**config.mk**
```make
export PLATFORM = asap7
export DESIGN_NAME = ahb_lite_req_master_flat
export DESIGN_NICKNAME = d
export VERILOG_FILES = /design/src/rtl/ahb_lite_req_master_if.sv /design/src/rtl/ahb_lite_req_master.sv /design/src/flat_wrapper.sv
export SDC_FILE = /design/constraint.sdc
export NUM_CORES = 1
export LEC_CHECK = 0
export BUFFER_PORTS_ARGS = -buffer_cell BUFx2_ASAP7_75t_R
export CORE_AREA = 3 3 29.3 29.5
export CORNER = TC
export DETAILED_ROUTE_END_ITERATION = 8
export DIE_AREA = 0 0 32.3 32.5
export PLACE_DENSITY = 0.88
export SYNTH_ARGS = -nofsm -noshare
export SYNTH_HDL_FRONTEND = slang
export SYNTH_SLANG_ARGS = --single-unit
```
**constraint.sdc**
```tcl
# times in ps, capacitances in fF
create_clock -name HCLK -period 290 [get_ports HCLK]
set_input_delay 58 -clock HCLK [delete_from_list [all_inputs] [get_ports HCLK]]
set_output_delay 58 -clock HCLK [all_outputs]
set_load 2 [all_outputs]
```
**src/rtl/ahb_lite_req_master_if.sv**
```systemverilog
// AHB-Lite bus bundle between the request master and a single slave.
// Master drives the address/control and write data, slave returns ready/response/read data.
interface ahb_lite_req_master_if #(
    parameter int ADDR_W = 32,
    parameter int DATA_W = 64
);
    logic              HSEL;
    logic [ADDR_W-1:0] HADDR;
    logic [1:0]        HTRANS;
    logic              HWRITE;
    logic [2:0]        HSIZE;
    logic [2:0]        HBURST;
    logic [3:0]        HPROT;
    logic [DATA_W-1:0] HWDATA;
    logic              HREADY;
    logic              HRESP;
    logic [DATA_W-1:0] HRDATA;

    modport master (
        output HSEL, HADDR, HTRANS, HWRITE, HSIZE, HBURST, HPROT, HWDATA,
        input  HREADY, HRESP, HRDATA
    );

    modport slave (
        input  HSEL, HADDR, HTRANS, HWRITE, HSIZE, HBURST, HPROT, HWDATA,
        output HREADY, HRESP, HRDATA
    );
endinterface

```
**src/rtl/ahb_lite_req_master.sv**
```systemverilog
// AHB-Lite request master: a small command FIFO feeding single NONSEQ transfers
// with one address phase overlapping one outstanding data phase. One response
// pulse per command, in order. Two-cycle ERROR responses cancel the pending
// address phase, which is reissued from the FIFO head afterwards.
module ahb_lite_req_master #(
    parameter int DEPTH  = 4,
    parameter int ADDR_W = 32,
    parameter int DATA_W = 64
) (
    input  logic                  HCLK,
    input  logic                  HRESETn,
    input  logic                  cmd_valid,
    output logic                  cmd_ready,
    input  logic                  cmd_write,
    input  logic [ADDR_W-1:0]     cmd_addr,
    input  logic [2:0]            cmd_size,
    input  logic [DATA_W-1:0]     cmd_wdata,
    output logic                  rsp_valid,
    output logic                  rsp_write,
    output logic                  rsp_err,
    output logic [DATA_W-1:0]     rsp_rdata,
    ahb_lite_req_master_if.master bus
);

    localparam int PTR_W = $clog2(DEPTH);
    localparam int CNT_W = PTR_W + 1;
    localparam logic [CNT_W-1:0] FULL_CNT = CNT_W'(DEPTH);

    // Sizes wider than the 64-bit bus are not legal here; limit to doubleword.
    function automatic logic [2:0] clamp_size(input logic [2:0] size);
        logic [2:0] result;
        if (size > 3'd3) begin
            result = 3'd3;
        end else begin
            result = size;
        end
        return result;
    endfunction

    // Command storage (payload only; validity is tracked by the counters)
    logic              fifo_write_r [DEPTH];
    logic [ADDR_W-1:0] fifo_addr_r  [DEPTH];
    logic [2:0]        fifo_size_r  [DEPTH];
    logic [DATA_W-1:0] fifo_wdata_r [DEPTH];

    logic [PTR_W-1:0] wr_ptr_r;
    logic [PTR_W-1:0] rd_ptr_r;
    logic [CNT_W-1:0] count_r;
    logic [PTR_W-1:0] rd_next_s;

    // Address phase
    logic              trans_r;
    logic [ADDR_W-1:0] haddr_r;
    logic              hwrite_r;
    logic [2:0]        hsize_r;

    // Data phase
    logic              data_active_r;
    logic              data_write_r;
    logic [DATA_W-1:0] hwdata_r;

    // Response
    logic              rsp_valid_r;
    logic              rsp_write_r;
    logic              rsp_err_r;
    logic [DATA_W-1:0] rsp_rdata_r;

    logic             push_s;
    logic             accept_s;
    logic             err_cancel_s;
    logic             complete_s;
    logic             issue_s;
    logic [PTR_W-1:0] issue_idx_s;

    assign cmd_ready    = (count_r != FULL_CNT);
    assign push_s       = cmd_valid & cmd_ready;
    assign accept_s     = trans_r & bus.HREADY;
    assign complete_s   = data_active_r & bus.HREADY;
    assign err_cancel_s = data_active_r & bus.HRESP & ~bus.HREADY;
    assign rd_next_s    = rd_ptr_r + PTR_W'(1);

    // Choose what to drive in the next address phase; only entries present
    // before this edge are eligible, so a fresh push never bypasses the FIFO.
    always_comb begin
        issue_s     = 1'b0;
        issue_idx_s = rd_ptr_r;
        if (accept_s) begin
            issue_s     = (count_r > CNT_W'(1));
            issue_idx_s = rd_next_s;
        end else if (!trans_r) begin
            issue_s     = (count_r != CNT_W'(0));
            issue_idx_s = rd_ptr_r;
        end else begin
            issue_s     = 1'b0;
            issue_idx_s = rd_ptr_r;
        end
    end

    // Write accepted commands into the storage array
    always_ff @(posedge HCLK) begin
        if (push_s) begin
            fifo_write_r[wr_ptr_r] <= cmd_write;
            fifo_addr_r[wr_ptr_r]  <= cmd_addr;
            fifo_size_r[wr_ptr_r]  <= cmd_size;
            fifo_wdata_r[wr_ptr_r] <= cmd_wdata;
        end
    end

    // FIFO pointers and occupancy; the head is popped only on address acceptance
    always_ff @(posedge HCLK or negedge HRESETn) begin
        if (!HRESETn) begin
            wr_ptr_r <= '0;
            rd_ptr_r <= '0;
            count_r  <= '0;
        end else begin
            if (push_s) begin
                wr_ptr_r <= wr_ptr_r + PTR_W'(1);
            end
            if (accept_s) begin
                rd_ptr_r <= rd_next_s;
            end
            case ({push_s, accept_s})
                2'b10:   count_r <= count_r + CNT_W'(1);
                2'b01:   count_r <= count_r - CNT_W'(1);
                default: count_r <= count_r;
            endcase
        end
    end

    // Address phase: cancel on first ERROR cycle, advance when the slot frees, else hold
    always_ff @(posedge HCLK or negedge HRESETn) begin
        if (!HRESETn) begin
            trans_r  <= 1'b0;
            haddr_r  <= '0;
            hwrite_r <= 1'b0;
            hsize_r  <= 3'd0;
        end else if (err_cancel_s) begin
            trans_r <= 1'b0;
        end else if (accept_s || !trans_r) begin
            trans_r <= issue_s;
            if (issue_s) begin
                haddr_r  <= fifo_addr_r[issue_idx_s];
                hwrite_r <= fifo_write_r[issue_idx_s];
                hsize_r  <= clamp_size(fifo_size_r[issue_idx_s]);
            end
        end
    end

    // Data phase: load from the accepted head, retire on HREADY
    always_ff @(posedge HCLK or negedge HRESETn) begin
        if (!HRESETn) begin
            data_active_r <= 1'b0;
            data_write_r  <= 1'b0;
            hwdata_r      <= '0;
        end else if (accept_s) begin
            data_active_r <= 1'b1;
            data_write_r  <= hwrite_r;
            hwdata_r      <= fifo_wdata_r[rd_ptr_r];
        end else if (complete_s) begin
            data_active_r <= 1'b0;
        end
    end

    // One-cycle response pulse on each data-phase completion
    always_ff @(posedge HCLK or negedge HRESETn) begin
        if (!HRESETn) begin
            rsp_valid_r <= 1'b0;
            rsp_write_r <= 1'b0;
            rsp_err_r   <= 1'b0;
            rsp_rdata_r <= '0;
        end else if (complete_s) begin
            rsp_valid_r <= 1'b1;
            rsp_write_r <= data_write_r;
            rsp_err_r   <= bus.HRESP;
            rsp_rdata_r <= data_write_r ? '0 : bus.HRDATA;
        end else begin
            rsp_valid_r <= 1'b0;
            rsp_write_r <= 1'b0;
            rsp_err_r   <= 1'b0;
            rsp_rdata_r <= '0;
        end
    end

    assign bus.HSEL   = trans_r;
    assign bus.HTRANS = {trans_r, 1'b0};
    assign bus.HADDR  = haddr_r;
    assign bus.HWRITE = hwrite_r;
    assign bus.HSIZE  = hsize_r;
    assign bus.HBURST = 3'b000;
    assign bus.HPROT  = 4'b0011;
    assign bus.HWDATA = hwdata_r;

    assign rsp_valid = rsp_valid_r;
    assign rsp_write = rsp_write_r;
    assign rsp_err   = rsp_err_r;
    assign rsp_rdata = rsp_rdata_r;

endmodule

```
**src/flat_wrapper.sv**
```systemverilog
// flat-port wrapper written by rule: the top's interface ports become plain ports
module ahb_lite_req_master_flat 
#(
    parameter int DEPTH  = 4,
    parameter int ADDR_W = 32,
    parameter int DATA_W = 64
)
  (HCLK, HRESETn, cmd_valid, cmd_ready, cmd_write, cmd_addr, cmd_size, cmd_wdata, rsp_valid, rsp_write, rsp_err, rsp_rdata, bus_HSEL, bus_HADDR, bus_HTRANS, bus_HWRITE, bus_HSIZE, bus_HBURST, bus_HPROT, bus_HWDATA, bus_HREADY, bus_HRESP, bus_HRDATA);
  ahb_lite_req_master_if #(.ADDR_W(ADDR_W), .DATA_W(DATA_W)) bus_i ();
  input  logic HCLK;
  input  logic HRESETn;
  input  logic cmd_valid;
  output logic cmd_ready;
  input  logic cmd_write;
  input  logic [ADDR_W-1:0] cmd_addr;
  input  logic [2:0] cmd_size;
  input  logic [DATA_W-1:0] cmd_wdata;
  output logic rsp_valid;
  output logic rsp_write;
  output logic rsp_err;
  output logic [DATA_W-1:0] rsp_rdata;
  output wire logic [$bits(bus_i.HSEL)-1:0] bus_HSEL;
  output wire logic [$bits(bus_i.HADDR)-1:0] bus_HADDR;
  output wire logic [$bits(bus_i.HTRANS)-1:0] bus_HTRANS;
  output wire logic [$bits(bus_i.HWRITE)-1:0] bus_HWRITE;
  output wire logic [$bits(bus_i.HSIZE)-1:0] bus_HSIZE;
  output wire logic [$bits(bus_i.HBURST)-1:0] bus_HBURST;
  output wire logic [$bits(bus_i.HPROT)-1:0] bus_HPROT;
  output wire logic [$bits(bus_i.HWDATA)-1:0] bus_HWDATA;
  input wire logic [$bits(bus_i.HREADY)-1:0] bus_HREADY;
  input wire logic [$bits(bus_i.HRESP)-1:0] bus_HRESP;
  input wire logic [$bits(bus_i.HRDATA)-1:0] bus_HRDATA;
  assign bus_HSEL = bus_i.HSEL;
  assign bus_HADDR = bus_i.HADDR;
  assign bus_HTRANS = bus_i.HTRANS;
  assign bus_HWRITE = bus_i.HWRITE;
  assign bus_HSIZE = bus_i.HSIZE;
  assign bus_HBURST = bus_i.HBURST;
  assign bus_HPROT = bus_i.HPROT;
  assign bus_HWDATA = bus_i.HWDATA;
  assign bus_i.HREADY = bus_HREADY;
  assign bus_i.HRESP = bus_HRESP;
  assign bus_i.HRDATA = bus_HRDATA;
  ahb_lite_req_master #(.DEPTH(DEPTH), .ADDR_W(ADDR_W), .DATA_W(DATA_W)) u_core (.HCLK(HCLK), .HRESETn(HRESETn), .cmd_valid(cmd_valid), .cmd_ready(cmd_ready), .cmd_write(cmd_write), .cmd_addr(cmd_addr), .cmd_size(cmd_size), .cmd_wdata(cmd_wdata), .rsp_valid(rsp_valid), .rsp_write(rsp_write), .rsp_err(rsp_err), .rsp_rdata(rsp_rdata), .bus(bus_i));
endmodule
```
## Word level (Yosys, flattened, before mapping)

Memory sizes are Yosys's and may differ from the RTL's. A register that Yosys moved wholly into a read port is not among the register bits.
Index checks and enable logic that the tools add are counted.

- Flip-flop bits (word level): 80
- Memory bits (writable): 400
- Bits in read-only memories: 0
- Latch bits: 0
- Memories kept: 4
- Logic and storage cells: 57

Memories:

| name | depth | bits a word | read ports | clocked after Yosys merged registers in | wr ports | RTL line | RTL |
|---|---|---|---|---|---|---|---|
| u_core.fifo_wdata_r | 4 | 64 | 1 | 1 | 1 | ahb_lite_req_master.sv:44 | `logic [DATA_W-1:0] fifo_wdata_r [DEPTH];` |
| u_core.fifo_addr_r | 4 | 32 | 1 | 1 | 1 | ahb_lite_req_master.sv:42 | `logic [ADDR_W-1:0] fifo_addr_r [DEPTH];` |
| u_core.fifo_size_r | 4 | 3 | 1 | 0 | 1 | ahb_lite_req_master.sv:43 | `logic [2:0] fifo_size_r [DEPTH];` |
| u_core.fifo_write_r | 4 | 1 | 1 | 1 | 1 | ahb_lite_req_master.sv:41 | `logic fifo_write_r [DEPTH];` |

- Divide/modulo/power cells: 0
- Shifts and indexed selects: 0
- Bitwise operators: 7
- Magnitude comparators: 2
- Reductions and logical operators: 10
- Multipliers: 0
- Muxes and demuxes: 16
- Equality and inequality tests: 3
- Add/subtract/negate cells: 4

Operator list:

| operator | count |
|---|---|
| $mux W64 | 2 |
| $mux W1 | 11 |
| $pmux W3 S2 | 1 |
| $reduce_bool A2 Y1 | 3 |
| $and A1 B1 Y1 | 5 |
| $add A2 B1 Y2 const B | 2 |
| $logic_not A1 Y1 | 4 |
| $add A3 B1 Y3 const B | 1 |
| $gt A3 B1 Y1 const B | 1 |
| $gt A3 B2 Y1 const B | 1 |
| $mux W3 | 1 |
| $ne A3 B3 Y1 const B | 1 |
| $reduce_and A3 Y1 | 1 |
| $reduce_bool A3 Y1 | 1 |
| $sub A3 B1 Y3 const B | 1 |
| $eq A2 B1 Y1 const B | 1 |
| $eq A2 B2 Y1 const B | 1 |
| $mux W2 | 1 |
| $not A1 Y1 | 2 |
| $logic_or A1 B1 Y1 | 1 |

## Logic depth before layout (Yosys ltp)

Gate-level depths: netlist of the first run.

- Depth in word-level cells: 5
- Depth in mapped cells: 8

## Worst setup path before layout of the first run

OpenSTA, ideal clock, no wires.

- Path type: register -> register
- From: reg u_core.count_r[0]
- To: mem u_core.fifo_wdata_r[3][0]
- Path buffers: 3
- Stages on the path, launching flop included: 8
- Setup time: 18.0 ps
- Slack: 3.1 ps
- Required time: 272.0 ps
- Data arrival time: 268.9 ps
- Cell sequence: DFFASRHQNx1 NAND2x2 OA21x2 AND3x1 BUFx3 BUFx4f BUFx2 OA21x2

- Longest elaborated chain between the ends: 4

Ends and longest elaborated chain:

| what | RTL line | RTL |
|---|---|---|
| start: declaration | ahb_lite_req_master.sv:48 | `logic [CNT_W-1:0] count_r;` |
| start signal: assignment | ahb_lite_req_master.sv:123 | `2'b10: count_r <= count_r + CNT_W'(1);` |
| start signal: assignment | ahb_lite_req_master.sv:124 | `2'b01: count_r <= count_r - CNT_W'(1);` |
| start signal: assignment | ahb_lite_req_master.sv:125 | `default: count_r <= count_r;` |
| $ne A3 B3 Y1 | ahb_lite_req_master.sv:75 | `assign cmd_ready = (count_r != FULL_CNT);` |
| $and A1 B1 Y1 | ahb_lite_req_master.sv:76 | `assign push_s = cmd_valid & cmd_ready;` |
| $mux W1 | ahb_lite_req_master.sv:101 | `if (push_s) begin` |
| $mux W1 (not written as such) | ahb_lite_req_master.sv:105 | `fifo_wdata_r[wr_ptr_r] <= cmd_wdata;` |
| end: declaration | ahb_lite_req_master.sv:44 |  |

Every way passes these cells.

## Worst setup path in the final report of the first run

- From: reg u_core.trans_r, in the netlist u_core.bus.HSEL
- To: reg u_core.haddr_r[24], in the netlist u_core.bus.HADDR[24] (read register of u_core.fifo_addr_r)

- Longest elaborated chain between the ends: 3
- Elaborated cells between the ends (all ways): 7
- Those cells by class: 3 x mux; 1 x bitwise; 3 x reduce/logical

Ends and longest elaborated chain:

| what | RTL line | RTL |
|---|---|---|
| start: declaration | ahb_lite_req_master.sv:52 | `logic trans_r;` |
| start signal: assignment | ahb_lite_req_master.sv:140 | `trans_r <= issue_s;` |
| $mux W1 (tied with other cells) | ahb_lite_req_master.sv:90 | `end else if (!trans_r) begin` |
| $mux W1 / $logic_or A1 B1 Y1 (equally long branches) | ahb_lite_req_master.sv:87, ahb_lite_req_master.sv:139 |  |
| $reduce_and A3 Y1 (no source line) | n/a |  |
| end: declaration | ahb_lite_req_master.sv:53 | `logic [ADDR_W-1:0] haddr_r;` |

Several ways; a longest one is shown, not always the timed one.
A chain may end at the register's enable or synchronous reset.

==> results of run 1 <==
## routing by layer
metal  vias up  share of wire, %
M7           -                 0
M6           0                 0
M5           0               5.5
M4         374                13
M3        1961                50
M2       14255                31
M1       10091                 -
## critical path: stages (launching register included)
cell,delay (ps)
DFFASRHQNx1,72
INVx2,16
BUFx6f,20
BUFx6f,16
BUFx6f,16
AO31x2,22
NAND2x2,24
INVx5,23
BUFx6f,27
AOI211x1,17
OA31x2,30
## synthesized netlist by cell type, drive strengths merged
| library cell | number |
|---|---|
| AND3 | 10 |
| OAI21 | 5 |
| AO31 | 1 |
| BUF | 200 |
| AO32 | 1 |
| AO21 | 403 |
| OR3 | 71 |
| AO221 | 3 |
| NOR2 | 335 |
| TIEHI | 1 |
| AND2 | 130 |
| DFFHQN | 400 |
| XNOR2 | 5 |
| OA31 | 33 |
| NAND2 | 176 |
| OR4 | 3 |
| AOI211 | 66 |
| AO22 | 2 |
| OA21 | 138 |
| OR2 | 6 |
| DFFASRHQN | 176 |
| INV | 310 |
| OA211 | 131 |
| TIELO | 1 |
## registers in the layout (all words and copies together) (netlist names), 2 cells and up
register	count
u_core.fifo_wdata_r	256
u_core.fifo_addr_r	128
u_core.bus.HWDATA	64
u_core.rsp_rdata	64
u_core.bus.HADDR	32
u_core.fifo_size_r	12
u_core.fifo_write_r	4
u_core.count_r	3
u_core.bus.HSIZE	2
u_core.rd_ptr_r	2
u_core.wr_ptr_r	2
## cell families after synthesis
group           Yosys count  share of synthesized area, %
compound gates          783                          23.4
xor+xnor                  5                         0.221
buf+inv                 510                          8.06
flops                   576                          50.5
other cells               2                        0.0241
simple gates            731                          17.7
## power by group through the flow
stage / clock network, mW / logic [mW] / registers [mW]
5_1_grt: 1.72 / 6.08 / 5.01
3_5_place_dp: 0 / 5.29 / 5.02
4_1_cts: 1.65 / 5.70 / 4.95
2_1_floorplan: 0 / 4.41 / 4.94
3_3_place_gp: 0 / 5.21 / 5.01
6_report: 1.65 / 5.82 / 4.96
## per-stage QoR
step	setup slack (ps)	utilization, %	area [µm²]	power [mW]	hold WS [ps]
finish	-23.0	65.9	453	12.4	5.39
global route	-35.5	65.9	453	12.8	0.284
CTS	-30.2	65.5	450	12.3	0.255
detailed placement	-10.1	58.4	401	10.3	65.0
global placement	-8.71	58.4	401	10.2	64.6
floorplan	3.10	-	371	9.35	36.8
## what timing repair did
action                                  CTS  global route
hold endpoints to repair                491             1
gates cloned                              9             6
resized for setup                        61            47
hold buffers                            403             1
setup buffers                            24             6
pin swaps                                 6            10
endpoints found under the setup margin   33           190
## layout make-up
class                      count  area, µm²
inverter                     310       13.7
timing repair buffer         902       77.4
multi-input combinational   1519        151
tie                          185       8.09
fill                        2735        234
clock buffer                  45       11.2
sequential                   576        183
tap                          243       7.09
clock inverter                11       1.65
## path summary, 6_finish.rpt
| kind | startpoint | endpoint | slack, ps | depth (start not counted) |
|---|---|---|---|---|
| worst max-delay path | u_core.bus.HSEL | u_core.bus.HADDR[24] | -23 | 10 |
| worst min register to register | u_core.fifo_wdata_r[3][23] | u_core.fifo_wdata_r[3][23] | 65 | 2 |
| worst min-delay path | cmd_wdata[33] | u_core.fifo_wdata_r[3][33] | 5 | 4 |
| worst max register to register | u_core.bus.HSEL | u_core.bus.HADDR[24] | -23 | 10 |
| max in group asynchronous | HRESETn | u_core.rsp_rdata[40] | 192 | 4 |
| min in group asynchronous | HRESETn | u_core.bus.HWDATA[18] | 13 | 4 |
==> run metrics, run 1 <==
synth unique cells=32; routed wire length on M3=4710 µm; status=finished, violations left; HPWL reported at the end of detailed placement=5880 µm; sequential fraction of the synthesis area=50.5%; routing usage on M3=22.0%; Worst Setup End Kind=register; via count=26681; placed cell count=3289; busiest grt layer=M3; Avg WL per Cell=2.46 µm; CTS tree=built; Internal=8.12 mW; TNS Setup=-697 ps; residual overflow from global routing=0; leading cell type in the layout, fill and taps excluded=BUFx2; top-area cell type share of the netlist area=32.2%; IO Pins=347; CP startpoint kind=register; largest net degree at the start of global routing=55; Max Root-Sink Buffers=3; H-Tree Depth=1; P_sw=4.31 mW; Worst Path Max Fanout=6; top post-synthesis cells by area=DFFHQNx1 32%, DFFASRHQNx1 18%, AO21x1 9.7%; grt M4 use=2.92%; cell row count=97; register share of total power=39.9%; Total Routing Usage GR=10.1%; 1st-iter DRT viols=628; Setup Skew=10.8 ps; M4 Wirelength=1250 µm; root buf cell=BUFx8; final setup fails=38; Die Width=32.3 µm; fin worst setup slack=-23.0 ps; Cells after Synth=2607; critical path class=reg2reg; Max Cap Violations=0; Slew @ Worst Pin=170 ps; mapped cell area=363 µm²; # diodes=0; max-slew violations=0; Routed Antenna Nets=0; Peak VDD IR=0.0105 V; Seq cells post-synth=576; LEAKAGE=366 nW; vias in the first global route=24854; Die ar.=1050 µm²; Relative slew margins=47.0%; crit path time final=313 ps; core area=687 µm²; Sw Share=34.7%; Die H=32.5 µm; Tcrit/Tclk final=108%; worst min path class=in2reg; DRT M2 WL=2870 µm; Via density=7.04; ratio of cells with drive above 1 in the final layout=40.0%; P&R area growth vs syn=24.9%; Post-route DRC=0; unrepaired setup endpoints after global routing=yes; Clock Latency Late Sink=106 ps; Post-Route WL=9340 µm; CTS buffer count=30; Port Buffers=337; failing checks=negative setup slack; most frequent cells in the layout=741 x BUFx2, 402 x AO21x1, 400 x DFFHQNx1, 334 x NOR2x1, 306 x INVx1; clock power share=13.3%; starting density of the core=52.8%; Synth area leader=DFFHQNx1; yosys synthesis warning count=1; Pwr Density=27400 nW/µm²; DR pass1 iterations=6; GRT M2 Usage=20.6%; CTS sink cnt=576; fin cells=3791; Worst-path clk slew=23 ps; fmax=3190 MHz; CP Data Arrival Time=391 ps; RD Place Congestion=0.552; syn avg cell area=0.139 µm²; Final #Nets=3693; CP Data Required Time=368 ps; Final Hold Vio Count=0; proportion of power drawn by combinational gates=46.8%; first-pass GRT wire length=13800 µm
No activity file was read; power rests on OpenSTA's default activity.
==> run 2, diff against run 1 <==
--- a/config.mk
+++ b/config.mk
@@ -6,10 +6,10 @@
 export NUM_CORES = 1
 export LEC_CHECK = 0
 export BUFFER_PORTS_ARGS = -buffer_cell BUFx2_ASAP7_75t_R
-export CORE_AREA = 3 3 29.3 29.5
+export CORE_AREA = 1 1 34.9 21.6
 export CORNER = TC
 export DETAILED_ROUTE_END_ITERATION = 8
-export DIE_AREA = 0 0 32.3 32.5
+export DIE_AREA = 0 0 35.9 22.6
 export PLACE_DENSITY = 0.88
 export SYNTH_ARGS = -nofsm -noshare
 export SYNTH_HDL_FRONTEND = slang
==> run 2 against run 1 <==
The flow still finishes with violations (negative setup slack). Combinational power increased by 3.8%. Die area decreased by 23%. Sequential share of layout area decreased by 0.055 points. Sequential power about the same. Largest cell class unchanged. Sequential cell count unchanged. Largest power group unchanged.
==> run metrics, run 2 (same netlist as run 1, synthesis figures left out) <==
HPWL reported at the end of detailed placement=5420 µm (-7.8%); cell row count=76 (-22%); root buf cell=BUFx8; Area after DPL=402 µm² (+0.19%); Post-route DRC=0 (unchanged); fin cells=3717 (-2.0%); fmax=3260 MHz (+2.1%); LEAKAGE=370 nW (+1.2%); Die ar.=811 µm² (-23%); R2R cell count=7 (-3); Routed Antenna Nets=0 (unchanged); worst min path class=in2reg; FF-to-FF End=u_core.bus.HADDR[26]; TNS Setup=-391 ps (+307 ps); FF-to-FF setup slack=-13 ps (+10 ps); M4 Wirelength=1350 µm (+8.0%); Biggest register=u_core.fifo_wdata_r; Post-Route WL=8880 µm (-5.0%); largest net degree at the start of global routing=75 (+36%); Die Width=35.9 µm (+11%); Clock Latency Late Sink=106 ps (about the same); final setup fails=62 (+63%); post-layout util=65.3% (-0.62 points); Worst Setup End Kind=output pin; Tcrit/Tclk final=106% (-2.2 points); Pwr Density=27800 nW/µm² (+1.3%); Placement Setup Slack=-7.17 ps (+2.88 ps); Worst-path clk slew=21 ps (-2 ps); Largest regs=u_core.fifo_wdata_r (256), u_core.fifo_addr_r (128); Via density=7.21 (+2.5%); Final Hold Vio Count=0 (unchanged); CP Data Required Time=232 ps (-136 ps); DRT M2 WL=3120 µm (+8.6%); max FFs per register=256 (unchanged); most frequent cells in the layout=675 x BUFx2, 402 x AO21x1, 400 x DFFHQNx1, 327 x NOR2x1, 306 x INVx1; DR pass1 iterations=4 (-2); CTS buffer count=28 (-6.7%); H-Tree Depth=1 (unchanged); max layer used=M5; failing checks=negative setup slack; Setup crit start=u_core.count_r[0]; unrepaired setup endpoints after global routing=yes; Relative slew margins=49.5% (+2.5 points); ratio of cells with drive above 1 in the final layout=40.2% (+0.25 points); Fill cells=2892 (+5.7%); placed cell count=3253 (-1.1%); first-pass GRT wire length=12700 µm (-7.7%); Worst Path Max Fanout=2 (-4); CTS sink cnt=576 (unchanged); critical path class=reg2out; via count=26806 (+0.47%); Total Routing Usage GR=12.0% (+1.9 points); 1st-iter DRT viols=628 (unchanged); post-route cell area=454 µm² (+0.14%); P&R area growth vs syn=25.0%; IO Pins=347 (unchanged); # diodes=0 (unchanged); crit path time final=307 ps (-6.52 ps); CP Data Arrival Time=249 ps (-142 ps); core area=695 µm² (+1.1%); CTS tree=built; starting density of the core=52.2% (-0.56 points); Setup Skew=13.7 ps (+2.94 ps); leading cell type in the layout, fill and taps excluded=BUFx2; Avg WL per Cell=2.39 µm (-3.1%); status=finished, violations left; Port Buffers=337 (unchanged); RD Place Congestion=0.572 (+3.7%); residual overflow from global routing=0 (unchanged); Slew @ Worst Pin=162 ps (-7.86 ps); CP startpoint kind=register; vias in the first global route=23846 (-4.1%); routed wire length on M3=4160 µm (-12%); Peak VDD IR=0.0109 V (+4.0%); Die H=22.6 µm (-30%); fin worst setup slack=-16.5 ps (+6.52 ps); Max Root-Sink Buffers=3 (unchanged); max-slew violations=0 (unchanged); Final #Nets=3673 (-0.54%); Max Cap Violations=0 (unchanged); RR Startpoint=u_core.bus.HSEL; Critical Path Sink=cmd_ready
[run 2: cell types whose count changed in the layout (fill, tap and decap cells not counted), moves of 3 or more]
cell,before,now
BUFx2,741,675
BUFx3,56,92
NAND2x1,170,155
NAND2x2,6,21
BUFx12f,19,28
NOR2x2,1,9
NOR2x1,334,327
AND3x2,3,0
BUFx10,10,7
BUFx24,0,3
BUFx6f,74,71
[run 2: how the worst min path moves through the flow]
stage / from / endpoint / slack (ps) / depth (start not counted)
final: bus_HRDATA[17] / u_core.rsp_rdata[17] / 5 / 4
after global routing: bus_HRDATA[29] / u_core.rsp_rdata[29] / -0.1 / 4
after CTS: cmd_wdata[3] / u_core.fifo_wdata_r[0][3] / 0.08 / 3
after detailed placement: u_core.fifo_size_r[3][0] / u_core.fifo_size_r[3][0] / 65 / 2
after global placement: u_core.fifo_wdata_r[3][35] / u_core.fifo_wdata_r[3][35] / 65 / 2
after floorplan: HRESETn / u_core.bus.HADDR[0] / 37 / 0
[run 2: power by group]
part           internal (mW)  switching (mW)  leakage, nW
Sequential              4.22           0.734          122
Combinational           3.22            2.82          230
Clock                  0.810           0.809         17.9
[run 2: worst max-delay path, stage by stage, from the launching register on]
cell and delay, ps:
DFFASRHQNx1 71, NAND2x2 20, BUFx3 20, OR2x2 19, BUFx6f 17
[run 2: per-layer routing]
metal  vias up  track usage [%]
M1       10052                -
M2       14416             29.7
M3        2071             24.1
M4         267             3.11
M5           0             1.96
M6           0                0
M7           -                0
[run 2: cell type report]
| cell class | count | area, µm² | area share, % |
|---|---|---|---|
| Clock inverter | 8 | 0.962 | 0.212 |
| Clock buffer | 44 | 11.1 | 2.45 |
| Sequential cell | 576 | 183 | 40.4 |
| Multi-Input combinational cell | 1521 | 152 | 33.6 |
| Inverter | 310 | 13.7 | 3.02 |
| Tap cell | 191 | 5.57 | 1.23 |
| Timing Repair Buffer | 882 | 78.6 | 17.3 |
| Tie cell | 185 | 8.09 | 1.78 |
[run 2: what timing repair did]
item / 4_1_cts / 5_1_grt
pin swaps: 1 / 26
hold endpoints to repair: 492 / 9
hold buffers: 331 / 5
resized for setup: 14 / 128
gates cloned: 0 / 24
setup buffers: 7 / 46
setup endpoints to repair: 117 / 272
[run 2: stage by stage]
step / hold slack [ps] / power [mW]
detailed placement: 64.8 / 10.4
global placement: 64.8 / 10.3
CTS: 0.0804 / 12.0
global route: -0.113 / 13.0
floorplan: 36.8 / 9.35
finish: 4.77 / 12.6
